<file path="src/rtl/path_pkg.sv">
// Shared definitions for the path job controller: FSM encoding and default
// data-memory locations of the start/end node words.
package path_pkg;

    typedef enum logic [2:0] {
        IDLE,
        LOAD_START,
        LOAD_END,
        RUN,
        CAPTURE,
        STREAM,
        ABORT
    } state_t;

    localparam int          PATH_MAX_NODES = 13;
    localparam logic [31:0] PATH_START_ADR = 32'h0200_0000;
    localparam logic [31:0] PATH_END_ADR   = 32'h0200_0004;

endpackage

</file>
<file path="src/rtl/node_streamer.sv">
// Holds a captured path and serializes it one node per valid/ready transfer,
// flagging the final node with last.
module node_streamer
    import path_pkg::*;
#(
    parameter int MAX_NODES = PATH_MAX_NODES
) (
    input  logic                   clk,
    input  logic                   reset,
    input  logic                   cap_i,
    input  logic                   go_i,
    input  logic [MAX_NODES*8-1:0] path_i,
    input  logic [7:0]             len_i,
    input  logic                   ready_i,
    output logic                   valid_o,
    output logic [7:0]             data_o,
    output logic                   last_o,
    output logic                   done_o
);
    localparam int PTR_W = $clog2(MAX_NODES);

    logic [MAX_NODES-1:0][7:0] arr_q;
    logic [7:0]                len_q;
    logic [PTR_W-1:0]          ptr_q;
    logic                      active_q;

    // The path is latched even when the length is rejected; go_i decides
    // whether streaming actually starts.
    always_ff @(posedge clk) begin
        if (reset) begin
            arr_q    <= '0;
            len_q    <= '0;
            ptr_q    <= '0;
            active_q <= 1'b0;
        end else if (cap_i) begin
            arr_q    <= path_i;
            len_q    <= len_i;
            ptr_q    <= '0;
            active_q <= go_i;
        end else if (valid_o && ready_i) begin
            if (last_o) active_q <= 1'b0;
            else        ptr_q    <= ptr_q + PTR_W'(1);
        end
    end

    assign valid_o = active_q;
    assign data_o  = arr_q[ptr_q];
    assign last_o  = active_q && (8'(ptr_q) == len_q - 8'd1);
    assign done_o  = valid_o && ready_i && last_o;

endmodule

</file>
<file path="src/rtl/path_job_ctrl.sv">
// Sequences one path-planning job: preloads start/end nodes into CPU data
// memory, runs the CPU with a timeout, then streams the resulting path out.
module path_job_ctrl
    import path_pkg::*;
#(
    parameter logic [31:0] START_ADR      = PATH_START_ADR,
    parameter logic [31:0] END_ADR        = PATH_END_ADR,
    parameter int          TIMEOUT_CYCLES = 2_000_000,
    parameter int          MAX_NODES      = PATH_MAX_NODES
) (
    input  logic                   adc_sck,
    input  logic                   reset,
    input  logic                   req_valid,
    output logic                   req_ready,
    input  logic [7:0]             start_node,
    input  logic [7:0]             end_node,
    output logic                   cpu_rst,
    output logic                   Ext_MemWrite,
    output logic [31:0]            Ext_WriteData,
    output logic [31:0]            Ext_DataAdr,
    input  logic                   cpu_done,
    output logic                   cpu_reset,
    input  logic [MAX_NODES*8-1:0] path_flat,
    input  logic [7:0]             index,
    output logic                   node_valid,
    input  logic                   node_ready,
    output logic [7:0]             node_data,
    output logic                   node_last,
    output logic                   busy,
    output logic                   error
);
    state_t      state_q, state_d;
    logic [31:0] cnt_q;
    logic [7:0]  start_q, start_d, end_q, end_d;
    logic        idx_ok, strm_done;

    assign idx_ok = (index != 8'd0) && (index <= 8'(MAX_NODES));

    always_comb begin
        state_d = state_q;
        start_d = start_q;
        end_d   = end_q;
        case (state_q)
            IDLE: if (req_valid) begin
                start_d = start_node;
                end_d   = end_node;
                state_d = LOAD_START;
            end
            LOAD_START: state_d = LOAD_END;
            LOAD_END:   state_d = RUN;
            // A done flag left over from the previous job can still be high
            // for the first two cycles after the core leaves reset.
            RUN: begin
                if (cpu_done && cnt_q >= 32'd2)
                    state_d = CAPTURE;
                else if (cnt_q == 32'(TIMEOUT_CYCLES - 1))
                    state_d = ABORT;
            end
            CAPTURE: state_d = idx_ok ? STREAM : ABORT;
            STREAM:  if (strm_done) state_d = IDLE;
            ABORT:   state_d = IDLE;
            default: state_d = IDLE;
        endcase
    end

    // Outputs are registered from the next state so they line up with state_q.
    always_ff @(posedge adc_sck) begin
        if (reset) begin
            state_q       <= IDLE;
            cnt_q         <= '0;
            start_q       <= '0;
            end_q         <= '0;
            req_ready     <= 1'b1;
            busy          <= 1'b0;
            cpu_rst       <= 1'b1;
            cpu_reset     <= 1'b0;
            error         <= 1'b0;
            Ext_MemWrite  <= 1'b0;
            Ext_DataAdr   <= '0;
            Ext_WriteData <= '0;
        end else begin
            state_q      <= state_d;
            cnt_q        <= (state_q == RUN) ? cnt_q + 32'd1 : 32'd0;
            start_q      <= start_d;
            end_q        <= end_d;
            req_ready    <= (state_d == IDLE);
            busy         <= (state_d != IDLE);
            cpu_rst      <= (state_d != RUN);
            cpu_reset    <= (state_d == LOAD_START);
            error        <= (state_d == ABORT);
            Ext_MemWrite <= (state_d == LOAD_START) || (state_d == LOAD_END);
            case (state_d)
                LOAD_START: begin
                    Ext_DataAdr   <= START_ADR;
                    Ext_WriteData <= {24'b0, start_d};
                end
                LOAD_END: begin
                    Ext_DataAdr   <= END_ADR;
                    Ext_WriteData <= {24'b0, end_d};
                end
                default: begin
                    Ext_DataAdr   <= '0;
                    Ext_WriteData <= '0;
                end
            endcase
        end
    end

    node_streamer #(.MAX_NODES(MAX_NODES)) u_streamer (
        .clk     (adc_sck),
        .reset   (reset),
        .cap_i   (state_q == CAPTURE),
        .go_i    (idx_ok),
        .path_i  (path_flat),
        .len_i   (index),
        .ready_i (node_ready),
        .valid_o (node_valid),
        .data_o  (node_data),
        .last_o  (node_last),
        .done_o  (strm_done)
    );

endmodule
</file>
<file path="config.mk">
export PLATFORM = asap7
export DESIGN_NAME = path_job_ctrl
export DESIGN_NICKNAME = d
export VERILOG_FILES = /design/src/rtl/path_pkg.sv /design/src/rtl/node_streamer.sv /design/src/rtl/path_job_ctrl.sv
export SDC_FILE = /design/constraint.sdc
export NUM_CORES = 1
export LEC_CHECK = 0
export BUFFER_PORTS_ARGS = -buffer_cell BUFx3_ASAP7_75t_R
export CORE_AREA = 1 1 18.3 25.4
export CORNER = TC
export DETAILED_ROUTE_END_ITERATION = 16
export DIE_AREA = 0 0 19.3 26.4
export GPL_TIMING_DRIVEN = 1
export SLEW_MARGIN = 20
export SYNTH_ARGS = -nofsm -noshare
export SYNTH_HDL_FRONTEND = slang
export SYNTH_SLANG_ARGS = --single-unit
</file>
<file path="constraint.sdc">
# times in ps, capacitances in fF
create_clock -name adc_sck -period 410 [get_ports adc_sck]
set_clock_uncertainty 15 [all_clocks]
set_input_delay 0 -clock adc_sck [delete_from_list [all_inputs] [get_ports adc_sck]]
set_output_delay 0 -clock adc_sck [all_outputs]
set_load 1 [all_outputs]
</file>
==> impl_results.md, run 1 <==
* N_diodes at 0
* DP Area at 138 sq um
* Root cell of the clock tree: BUFx8
* Initial Util at 29.5%
* Layout net count at 1732
* Clock sinks at about 180
* Crit path required time at 395 ps
* Critical path fanouts, max at 22
* Pins Over Slew Limit at 0
* Power Dens Cells at 6560 nW/um^2
* Crit end category: primary output
* Leakage power at slightly below 200 nW
* Setup WS post-layout at 20.2 ps
* GRT Util Overall at under 10%
* IO Pins at 213
* Detailed Place HPWL at 2190 um
* Worst Path Arrival at 375 ps
* Max Fclk at 2570 MHz
* VDD IR max at 3.21 mV
* Mapped Area at 123 sq um
* DR vias/cell at 6.30
* #FFs+latches synth at 176
* Via count at about 11000
* Endpoints failing setup at 0
* Place WS at between 40 and 50 ps
* Slew margin rel. at 46.2%
* Mean Syn Cell Area at 0.132 sq um
* Area of the die at 510 sq um
* Endpoints failing hold at 0
* Final setup TNS at 0 ps
* Iteration-0 DRC Markers at 236
* CTS H-tree lvls at 4
* Worst Setup Path Type: flop to primary output
* GRT busiest layer: M2
* Die Wd at 19.3 um
* Cells after synthesis at 933
* Max Cap Violations at 0
* Core area at 419 sq um
* First-pass GRT wire length at 4870 um
* TritonCTS buffer count at 17
* RSZ-0062 raised after global routing: no
* M4 Track Usage GR at 2.48%
* M3 usage at 15.5%
* Overflow after GRT at 0
* Non-Filler Instances at 1789
* DRC at 0
* Largest net degree at the start of global routing at 106
* Fin area at 184 sq um
* Pre-Repair DR Iteration Count at 4
* Share of post-route cells with drive strength above 1 at 61.8%
* Yosys warning total at 1
* Finished Core Util at 44.1%
* Fin crit period at 390 ps
* CTS clk-pin slew, worst paths at 13 ps
* Filler instances at 1899
* Seq/Total Area, Yosys at about two fifths
* Final ANT Viol Nets at 0
* Vias in the first global route at 9604
* Row count at 90
* Cell variety after synth at 32
* Total routed wirelength at about 3500 um
* Worst Hold Class: input port to flop
* Worst-Margin Slew at 172 ps
* GRT M2 Usage at 16.0%
* CTS Buffer Depth at 2
* Worst skew pair latency at 83 ps
* TritonCTS clock tree: done
* Status: finished, final reports clean
* Cell total after placement at 1223
* Die Y at about 26 um
* Critical Path Source Type: flop
* WL per Instance at 1.93 um
* Period utilisation layout at 95.1%
* IO Port Bufs at approximately 160
* P&R area growth vs syn at 49.4%
* GPL Wtd Cong at 0.567
-- cell type report --
cell class / instances / area (sq um) / share of cell area [%]
multi-input combinational: 590 / 61.2 / 33.2
timing repair buffer: 721 / 56.0 / 30.4
sequential: 176 / 51.3 / 27.8
clock buffer: 25 / 6.33 / 3.43
tap: 180 / 5.25 / 2.85
tie: 54 / 2.36 / 1.28
inverter: 39 / 1.72 / 0.933
clock inverter: 4 / 0.292 / 0.158
-- Yosys cell counts --
cell type | instances | area, sq um
BUFx2 | 125 | 9.11
AOI21x1 | 12 | 1.40
NOR3x1 | 2 | 0.321
AO21x1 | 40 | 3.50
AO31x2 | 3 | 0.700
OR3x1 | 32 | 2.80
NOR2x1 | 13 | 1.14
OR2x2 | 16 | 1.40
NAND3x1 | 3 | 0.481
DFFHQNx1 | 176 | 51.3
OAI22x1 | 9 | 1.31
AND3x1 | 36 | 3.15
BUFx6f | 2 | 0.292
AO221x1 | 2 | 0.292
AO211x2 | 3 | 0.700
OA211x2 | 124 | 14.5
OAI21x1 | 17 | 1.98
OA222x2 | 12 | 2.10
AND5x1 | 2 | 0.233
NAND2x1 | 144 | 12.6
AOI211x1 | 2 | 0.350
AND4x1 | 15 | 1.53
OA21x2 | 21 | 2.14
XOR2x2 | 7 | 1.12
OA22x2 | 4 | 0.583
OR4x1 | 15 | 1.53
INVx1 | 39 | 1.71
AND2x2 | 47 | 4.11
AO21x2 | 1 | 0.102
TIELOx1 | 1 | 0.0437
OR5x1 | 7 | 0.816
MAJx2 | 1 | 0.131
-- report_power, final --
| part | internal [mW] | switching, mW | leakage (nW) | total [mW] |
|---|---|---|---|---|
| clock | 0.322 | 0.208 | 10.0 | 0.530 |
| sequential | 0.523 | 0.00382 | 38.6 | 0.527 |
| combinational | 0.0968 | 0.0571 | 145 | 0.154 |
| total | 0.941 | 0.269 | 194 | 1.21 |
-- kinds of logic after synthesis --
logic type,Yosys count,synth area share [%]
XOR/XNOR,7,0.909
AND/OR/NAND/NOR,332,24.4
flip-flops,176,41.6
AO/OA/AOI/OAI,250,24.0
other,1,0.0354
adder cells (fa/ha/maj),1,0.106
buffers and inverters,166,9.00
-- cells in the final DEF (no fill, tap or decap), types with 4 or more instances in the layout --
master	n
NOR2x1	13
OA222x2	12
OAI21x1	17
AND3x1	36
BUFx4f	6
OA21x2	21
AND2x2	47
OA211x2	124
OR2x2	16
XOR2x2	7
TIELOx1	54
OR4x1	15
OR5x1	7
OA22x2	4
INVx3	4
DFFHQNx1	175
OAI22x1	9
BUFx3	180
AOI21x1	12
BUFx16f	16
AND4x1	15
NAND2x1	141
INVx1	38
AO21x1	40
BUFx2	536
OR3x1	32
-- flip-flops by register name, indices dropped and copies added (netlist names) --
| register | cells |
|---|---|
| u_streamer.len_q | 8 |
| cpu_reset | 1 |
| u_streamer.arr_q | 104 |
| u_streamer.valid_o | 1 |
| end_q | 8 |
| cnt_q | 32 |
| Ext_DataAdr | 2 |
| req_ready | 1 |
| error | 1 |
| Ext_MemWrite | 1 |
| cpu_rst | 1 |
| u_streamer.ptr_q | 4 |
| state_q | 3 |
| busy | 1 |
| Ext_WriteData | 8 |
-- timing repair --
action,in CTS,in global routing
endpoints found under the setup margin,7,2
setup buffers,2,1
hold endpoints to repair,149,142
hold buffers,254,280
resized for setup,6,0
-- final timing paths --
check,startpoint,endpoint,slack [ps],cells past startpoint
min,reset,busy$_SDFF_PP0_,3,5
max reg2reg,cnt_q[0]$_SDFF_PP0_,error$_SDFF_PP0_,26,8
max,u_streamer.ptr_q[1]$_SDFFE_PP0P_,node_data[3],20,8
min reg2reg,cnt_q[12]$_SDFF_PP0_,cnt_q[12]$_SDFF_PP0_,55,2
-- per-stage QoR --
step	hold slack (ps)	power, mW
4_1_cts	-65.5	1.17
5_1_grt	-0.101	1.24
3_3_place_gp	11.3	0.621
3_5_place_dp	11.7	0.621
2_1_floorplan	-5.47	0.589
6_report	2.53	1.21
-- layer usage --
layer  part of all wire (%)  routed length, um
M5                      4.0                137
M3                       52               1790
M6                        0                  0
M4                      7.7                267
M7                        0                  0
M2                       36               1260
-- worst max-delay path, cell delays in order (launching register included) --
cell and delay [ps]:
DFFHQNx2 70, INVx1 29, BUFx4f 41, AO21x1 30, OA222x2 34, INVx1 9
OA211x2 32, AO21x1 25, BUFx3 20
No activity file was read; power rests on OpenSTA's default activity.
==> run 2, diff against run 1 <==
Settings changed: SETUP_SLACK_MARGIN set to 40.0.
==> run 2 against run 1 <==
Register-to-register slack improved by 19 ps. Wire length is 2.7% higher. Worst hold slack improved by 1.2 ps. Cell count grew 0.95%. Sequential share of layout area fell by 0.52 points. Via count grew 0.49%.
==> impl_results.md, run 2 (synthesized netlist as in run 1, its figures left out) <==
* CP Cell Sequence: BUFx3 -> INVx3 -> BUFx12f -> AO21x1 -> OA222x2 -> NAND2x1 -> OA211x2 -> AO21x1 -> BUFx3
* CP peak stage delay at 66 ps (-4 ps)
* CTS H-tree lvls at 4 (unchanged)
* Share of post-route cells with drive strength above 1 at 62.4% (+0.65 points)
* DR WL M4 at 294 um (+10%)
* Final ANT Viol Nets at 0 (unchanged)
* First-pass GRT wire length at 4940 um (+1.4%)
* Pre-Repair DR Iteration Count at 4 (unchanged)
* CTS Buffer Depth at 2 (unchanged)
* M3 routed WL at 1840 um (+2.6%)
* Top Registers: u_streamer.arr_q: 104 flops, cnt_q: 32 flops
* WL M2 at 1280 um (+1.6%)
* Filler instances at 1919 (+1.1%)
* Critical path fanouts, max at 22 (unchanged)
* Die Wd at 19.3 um (unchanged)
* Root cell of the clock tree: BUFx8
* Endpoints failing setup at 0 (unchanged)
* Crit path buffers/inverters at 4 (unchanged)
* CP max-delay cell: DFFHQNx2
* Die Y at 26.4 um (unchanged)
* DRC at 0 (unchanged)
* DR vias/cell at 6.27 (-0.46%)
* Largest net degree at the start of global routing at 54 (-49%)
* Power Dens Cells at 6950 nW/um^2 (+5.9%)
* Clock sinks at 176 (unchanged)
* RSZ-0062 raised after global routing: yes
* TritonCTS buffer count at 17 (unchanged)
* Crit end category: primary output
* Worst Hold Class: input port to flop
* GRT Util Overall at 7.68% (+0.14 points)
* Period utilisation layout at 90.5% (-4.6 points)
* Initial Util at 29.5% (unchanged)
* Worst skew pair latency at 82 ps (about the same)
* Most common cell after layout, fill and taps aside: BUFx2
* Setup crit start: u_streamer.ptr_q[1]$_SDFFE_PP0P_
* Max Fclk at 2700 MHz (+5.1%)
* Most flops, register: u_streamer.arr_q
* Worst Setup Path Type: flop to primary output
* Endpoints failing hold at 0 (unchanged)
* GPL Wtd Cong at 0.555 (-2.2%)
* Largest register FFs at 104 (unchanged)
* Pins Over Slew Limit at 0 (unchanged)
* Layout net count at 1746 (+0.81%)
* P&R area growth vs syn at 52.3%
* IO Port Bufs at 158 (unchanged)
* Max Cap Violations at 0 (unchanged)
* Worst-Margin Slew at 140 ps (-31.8 ps)
* WL per Instance at 1.97 um (+1.7%)
* Reg2reg start: cnt_q[11]$_SDFF_PP0_
* VDD IR max at 3.30 mV (+2.8%)
* Vias in the first global route at 9824 (+2.3%)
* N_diodes at 0 (unchanged)
* Critical Path Source Type: flop
* Overflow after GRT at 0 (unchanged)
* Iteration-0 DRC Markers at 303 (+28%)
* Final setup TNS at 0 ps (unchanged)
* Core area at 419 sq um (unchanged)
* Worst Path Arrival at 356 ps (-19 ps)
* Finished Core Util at 44.9% (+0.85 points)
* Fin area at 188 sq um (+1.9%)
* Largest delay contributor family on the critical path: compound AO/OA/AOI/OAI gates
* Detailed Place HPWL at 2230 um (+1.6%)
* CTS clk-pin slew, worst paths at 15 ps (+2 ps)
* Register area at 51.4 sq um (about the same)
* Leakage power at 201 nW (+3.8%)
* Total routed wirelength at 3550 um (+2.7%)
* Via count at 11300 (+0.49%)
* DP Area at 138 sq um (-0.21%)
* Crit path required time at 395 ps (about the same)
* Fin crit period at 371 ps (-18.7 ps)
* IO Pins at 213 (unchanged)
* TritonCTS clock tree: done
* Commonest non-fill, non-tap cells in the layout: BUFx2 (533), BUFx3 (187), DFFHQNx1 (174), NAND2x1 (141), OA211x2 (124)
* Area of the multi-input gates at 61.4 sq um (+0.33%)
* Slew margin rel. at 56.2% (+9.9 points)
* Row count at 90 (unchanged)
* Status: finished, final reports clean
* Hold_sp: path_flat[24]
* Area of the die at 510 sq um (unchanged)
==> run 2: cell count changes in the layout (fill, tap and decap cells not counted), moves of 3 or more <==
| cell | previous run | this run |
|---|---|---|
| INVx6 | 0 | 4 |
| INVx1 | 38 | 35 |
| BUFx6f | 3 | 9 |
| BUFx3 | 180 | 187 |
| BUFx2 | 536 | 533 |
==> run 2: stage by stage <==
| stage | instances | setup slack [ps] | power [mW] | hold WS (ps) |
|---|---|---|---|---|
| 2_1_floorplan | 986 | 32.2 | 0.589 | -5.47 |
| 3_3_place_gp | 1223 | 42.9 | 0.622 | 11.4 |
| 3_5_place_dp | 1223 | 40.9 | 0.621 | 11.8 |
| 4_1_cts | 1522 | 38.1 | 1.27 | -65.5 |
| 5_1_grt | 1806 | 29.3 | 1.33 | 0.685 |
| 6_report | 1806 | 39.0 | 1.31 | 3.71 |
==> run 2: cell type report <==
cell class,instances,area share (%)
clock buffer,23,3.85
clock inverter,9,0.605
inverter,39,0.954
multi-input combinational,590,32.6
sequential,176,27.3
tap,180,2.79
tie,54,1.26
timing repair buffer,735,30.6
==> run 2: worst min-delay path, delay by kind of cell <==
family / cells / cell delay (ps)
buffers and inverters: 5 / 83
AOI/OAI and AO/OA: 1 / 29
==> run 2: report_power, final <==
part / total, mW / switching [mW] / internal (mW)
logic: 0.154 / 0.0572 / 0.0965
clock network: 0.626 / 0.234 / 0.392
registers: 0.526 / 0.00400 / 0.522
total: 1.31 / 0.295 / 1.01
==> run 2: repair_timing <==
action / 4_1_cts / 5_1_grt
cloned: 2 / 0
hold endpoints to repair: 149 / 142
pin swaps: 5 / 6
setup endpoints to repair: 10 / 11
setup buffers: 9 / 7
gates resized for setup: 28 / 2
hold buffers: 256 / 277
==> run 2: per-layer routing <==
| metal | track usage [%] | up-vias | part of all wire (%) |
|---|---|---|---|
| M1 | - | 4545 | - |
| M2 | 16.2 | 6047 | 36 |
| M3 | 15.7 | 609 | 52 |
| M4 | 2.67 | 122 | 8.3 |
| M5 | 3.00 | 0 | 3.8 |
| M6 | 0 | 0 | 0 |
| M7 | 0 | - | 0 |
==> run 2: worst paths after layout <==
check	cells after the start	slack [ps]	to
worst max-delay path	9	39	node_data[3]
worst min-delay path	6	4	u_streamer.arr_q[24]$_SDFFE_PP0P_
worst max register to register	6	46	cnt_q[26]$_SDFF_PP0_
worst min register to register	2	54	cnt_q[4]$_SDFF_PP0_
==> run 3, diff against run 2 <==
Settings changed: CTS_BUF_LIST set to BUFx16f_ASAP7_75t_R.
==> run 3 against run 2 <==
Utilization shrank 2.8 points. Critical path type is now flop to flop. Wire length shrank 7.5%. Largest cell class unchanged. Combinational power shrank 16%. Clock-buffer cell count shrank 3. Total power shrank 5.1%. Sequential power is essentially flat. Die area is the same. Worst hold slack lost 1.8 ps. Clock power shrank 7.0%.
==> impl_results.md, run 3 (synthesized netlist as in run 1, its figures left out) <==
* RSZ-0062 raised after global routing: yes
* Final setup TNS at 0 ps (unchanged)
* Top Registers: u_streamer.arr_q: 104 flops, cnt_q: 32 flops
* DRC at 0 (unchanged)
* Largest register FFs at 104 (unchanged)
* VDD IR max at 3.54 mV (+7.1%)
* Fin crit period at 371 ps (-0.138 ps)
* Die Wd at 19.3 um (unchanged)
* Layout net count at 1600 (-8.4%)
* M3 usage at 15.2% (-0.47 points)
* Critical path fanouts, max at 6 (-73%)
* Share of post-route cells with drive strength above 1 at 58.7% (-3.7 points)
* Commonest non-fill, non-tap cells in the layout: BUFx2 (396), BUFx3 (185), DFFHQNx1 (174), NAND2x1 (141), OA211x2 (124)
* N_diodes at 0 (unchanged)
* CTS H-tree lvls at 4 (unchanged)
* R2R depth at 6 (unchanged)
* DR vias/cell at 6.33 (+0.97%)
* Slew margin rel. at 55.8% (-0.39 points)
* Initial Util at 29.5% (unchanged)
* Area of the die at 510 sq um (unchanged)
* Most common cell after layout, fill and taps aside: BUFx2
* Worst Hold Class: input port to flop
* Endpoints failing hold at 0 (unchanged)
* RR Endpoint: cnt_q[26]$_SDFF_PP0_
* Final ANT Viol Nets at 0 (unchanged)
* Iteration-0 DRC Markers at 194 (-36%)
* Power Dens Cells at 7040 nW/um^2 (+1.3%)
* GRT busiest layer: M2
* Register area at 51.4 sq um (unchanged)
* Hold_sp: reset
* Critical Path Source Type: flop
* CTS clk-pin slew, worst paths at 14 ps (about the same)
* Finished Core Util at 42.1% (-2.8 points)
* First-pass GRT wire length at 4850 um (-1.8%)
* M4 Track Usage GR at 2.81% (+0.14 points)
* Row count at 90 (unchanged)
* WL per Instance at 1.98 um (+0.65%)
* Worst Setup Path Type: flop to flop
* TritonCTS clock tree: done
* P&R area growth vs syn at 42.7%
* Pre-Repair DR Iteration Count at 4 (unchanged)
* Total routed wirelength at 3290 um (-7.5%)
* Crit end category: flop
* Core area at 419 sq um (unchanged)
* R2r setup slk at 39 ps (-6 ps)
* Filler instances at 2012 (+4.8%)
* Pins Over Slew Limit at 0 (unchanged)
* Endpoints failing setup at 0 (unchanged)
* Worst-Margin Slew at 142 ps (+1.23 ps)
* Max Fclk at 2700 MHz (about the same)
* Most flops, register: u_streamer.arr_q
* Worst Path Arrival at 402 ps (+46 ps)
* CTS Buffer Depth at 2 (unchanged)
* Crit path required time at 441 ps (+46 ps)
* Root cell of the clock tree: BUFx16f
* Worst skew pair latency at 62 ps (-20 ps)
* Worst hold endpoint: cnt_q[24]$_SDFF_PP0_
* Largest net degree at the start of global routing at 54 (unchanged)
* IO Port Bufs at 158 (unchanged)
* Area of the multi-input gates at 61.3 sq um (-0.19%)
* Detailed Place HPWL at 2230 um (unchanged)
* Reg2reg start: cnt_q[1]$_SDFF_PP0_
* Hold path cells at 4 (-2)
* Status: finished, final reports clean
* Leakage power at 187 nW (-7.1%)
* Period utilisation layout at 90.5% (about the same)
* GRT M2 Usage at 15.9% (-0.30 points)
* Max Cap Violations at 0 (unchanged)
* Via count at 10500 (-7.2%)
* TritonCTS buffer count at 17 (unchanged)
* GRT Util Overall at 7.53% (-0.15 points)
* Overflow after GRT at 0 (unchanged)
* Vias in the first global route at 9662 (-1.6%)
* Die Y at 26.4 um (unchanged)
* Clock sinks at 176 (unchanged)
* GPL Wtd Cong at 0.555 (unchanged)
* IO Pins at 213 (unchanged)
run 3: worst max-delay path by stage:
stage                      endpoint  slack (ps)                             start
2_1_floorplan  cnt_q[26]$_SDFF_PP0_          32               cnt_q[0]$_SDFF_PP0_
3_3_place_gp   cnt_q[26]$_SDFF_PP0_          43               cnt_q[0]$_SDFF_PP0_
3_5_place_dp   cnt_q[26]$_SDFF_PP0_          41               cnt_q[0]$_SDFF_PP0_
4_1_cts                node_data[2]          34  u_streamer.ptr_q[0]$_SDFFE_PP0P_
5_1_grt            error$_SDFF_PP0_          34               cnt_q[1]$_SDFF_PP0_
6_report       cnt_q[26]$_SDFF_PP0_          39               cnt_q[1]$_SDFF_PP0_
run 3: metrics by stage:
stage               setup slack (ps)  power (mW)  instances  hold WS, ps  instance area [sq um]
CTS                             33.8        1.22       1509        -48.1                    165
global route                    34.4        1.27       1660       0.0404                    176
floorplan                       32.2       0.589        986        -5.47                    126
global placement                42.9       0.622       1223         11.4                    138
detailed placement              40.9       0.621       1223         11.8                    138
finish                          39.1        1.24       1660         1.91                    176
run 3: layout make-up:
class                           instances  share of cell area (%)
Tap cell                              180                    2.98
Sequential cell                       176                    29.2
Tie cell                               54                    1.34
Clock buffer                           20                    3.64
Inverter                               39                    1.00
Multi-Input combinational cell        590                    34.8
Timing Repair Buffer                  589                    26.4
Clock inverter                         12                   0.745
run 3: critical path: stages, from the launching register on:
cell and delay [ps]:
DFFHQNx1 65, OR5x1 61, OR3x1 37, OR4x1 55
OR4x1 59, XOR2x2 40, AND2x2 19
run 3: layer usage:
metal / vias to the layer above / routed length [um]
M1: 4253 / -
M2: 5612 / 1210
M3: 524 / 1640
M4: 120 / 292
M5: 0 / 141
M6: 0 / 0
M7: - / 0
run 3: power by group:
group / switching [mW] / internal (mW) / leakage (nW) / total (mW)
Combinational: 0.0502 / 0.0801 / 137 / 0.130
Sequential: 0.00391 / 0.523 / 38.7 / 0.527
Clock: 0.234 / 0.348 / 11.6 / 0.582
run 3: what timing repair did:
| item | CTS | global route |
|---|---|---|
| endpoints found under the hold margin | 142 | 57 |
| resized for setup | 10 | 9 |
| setup endpoints to repair | 8 | 14 |
| setup buffers | 1 | 8 |
| hold buffers | 253 | 143 |
| pin swaps | 0 | 6 |
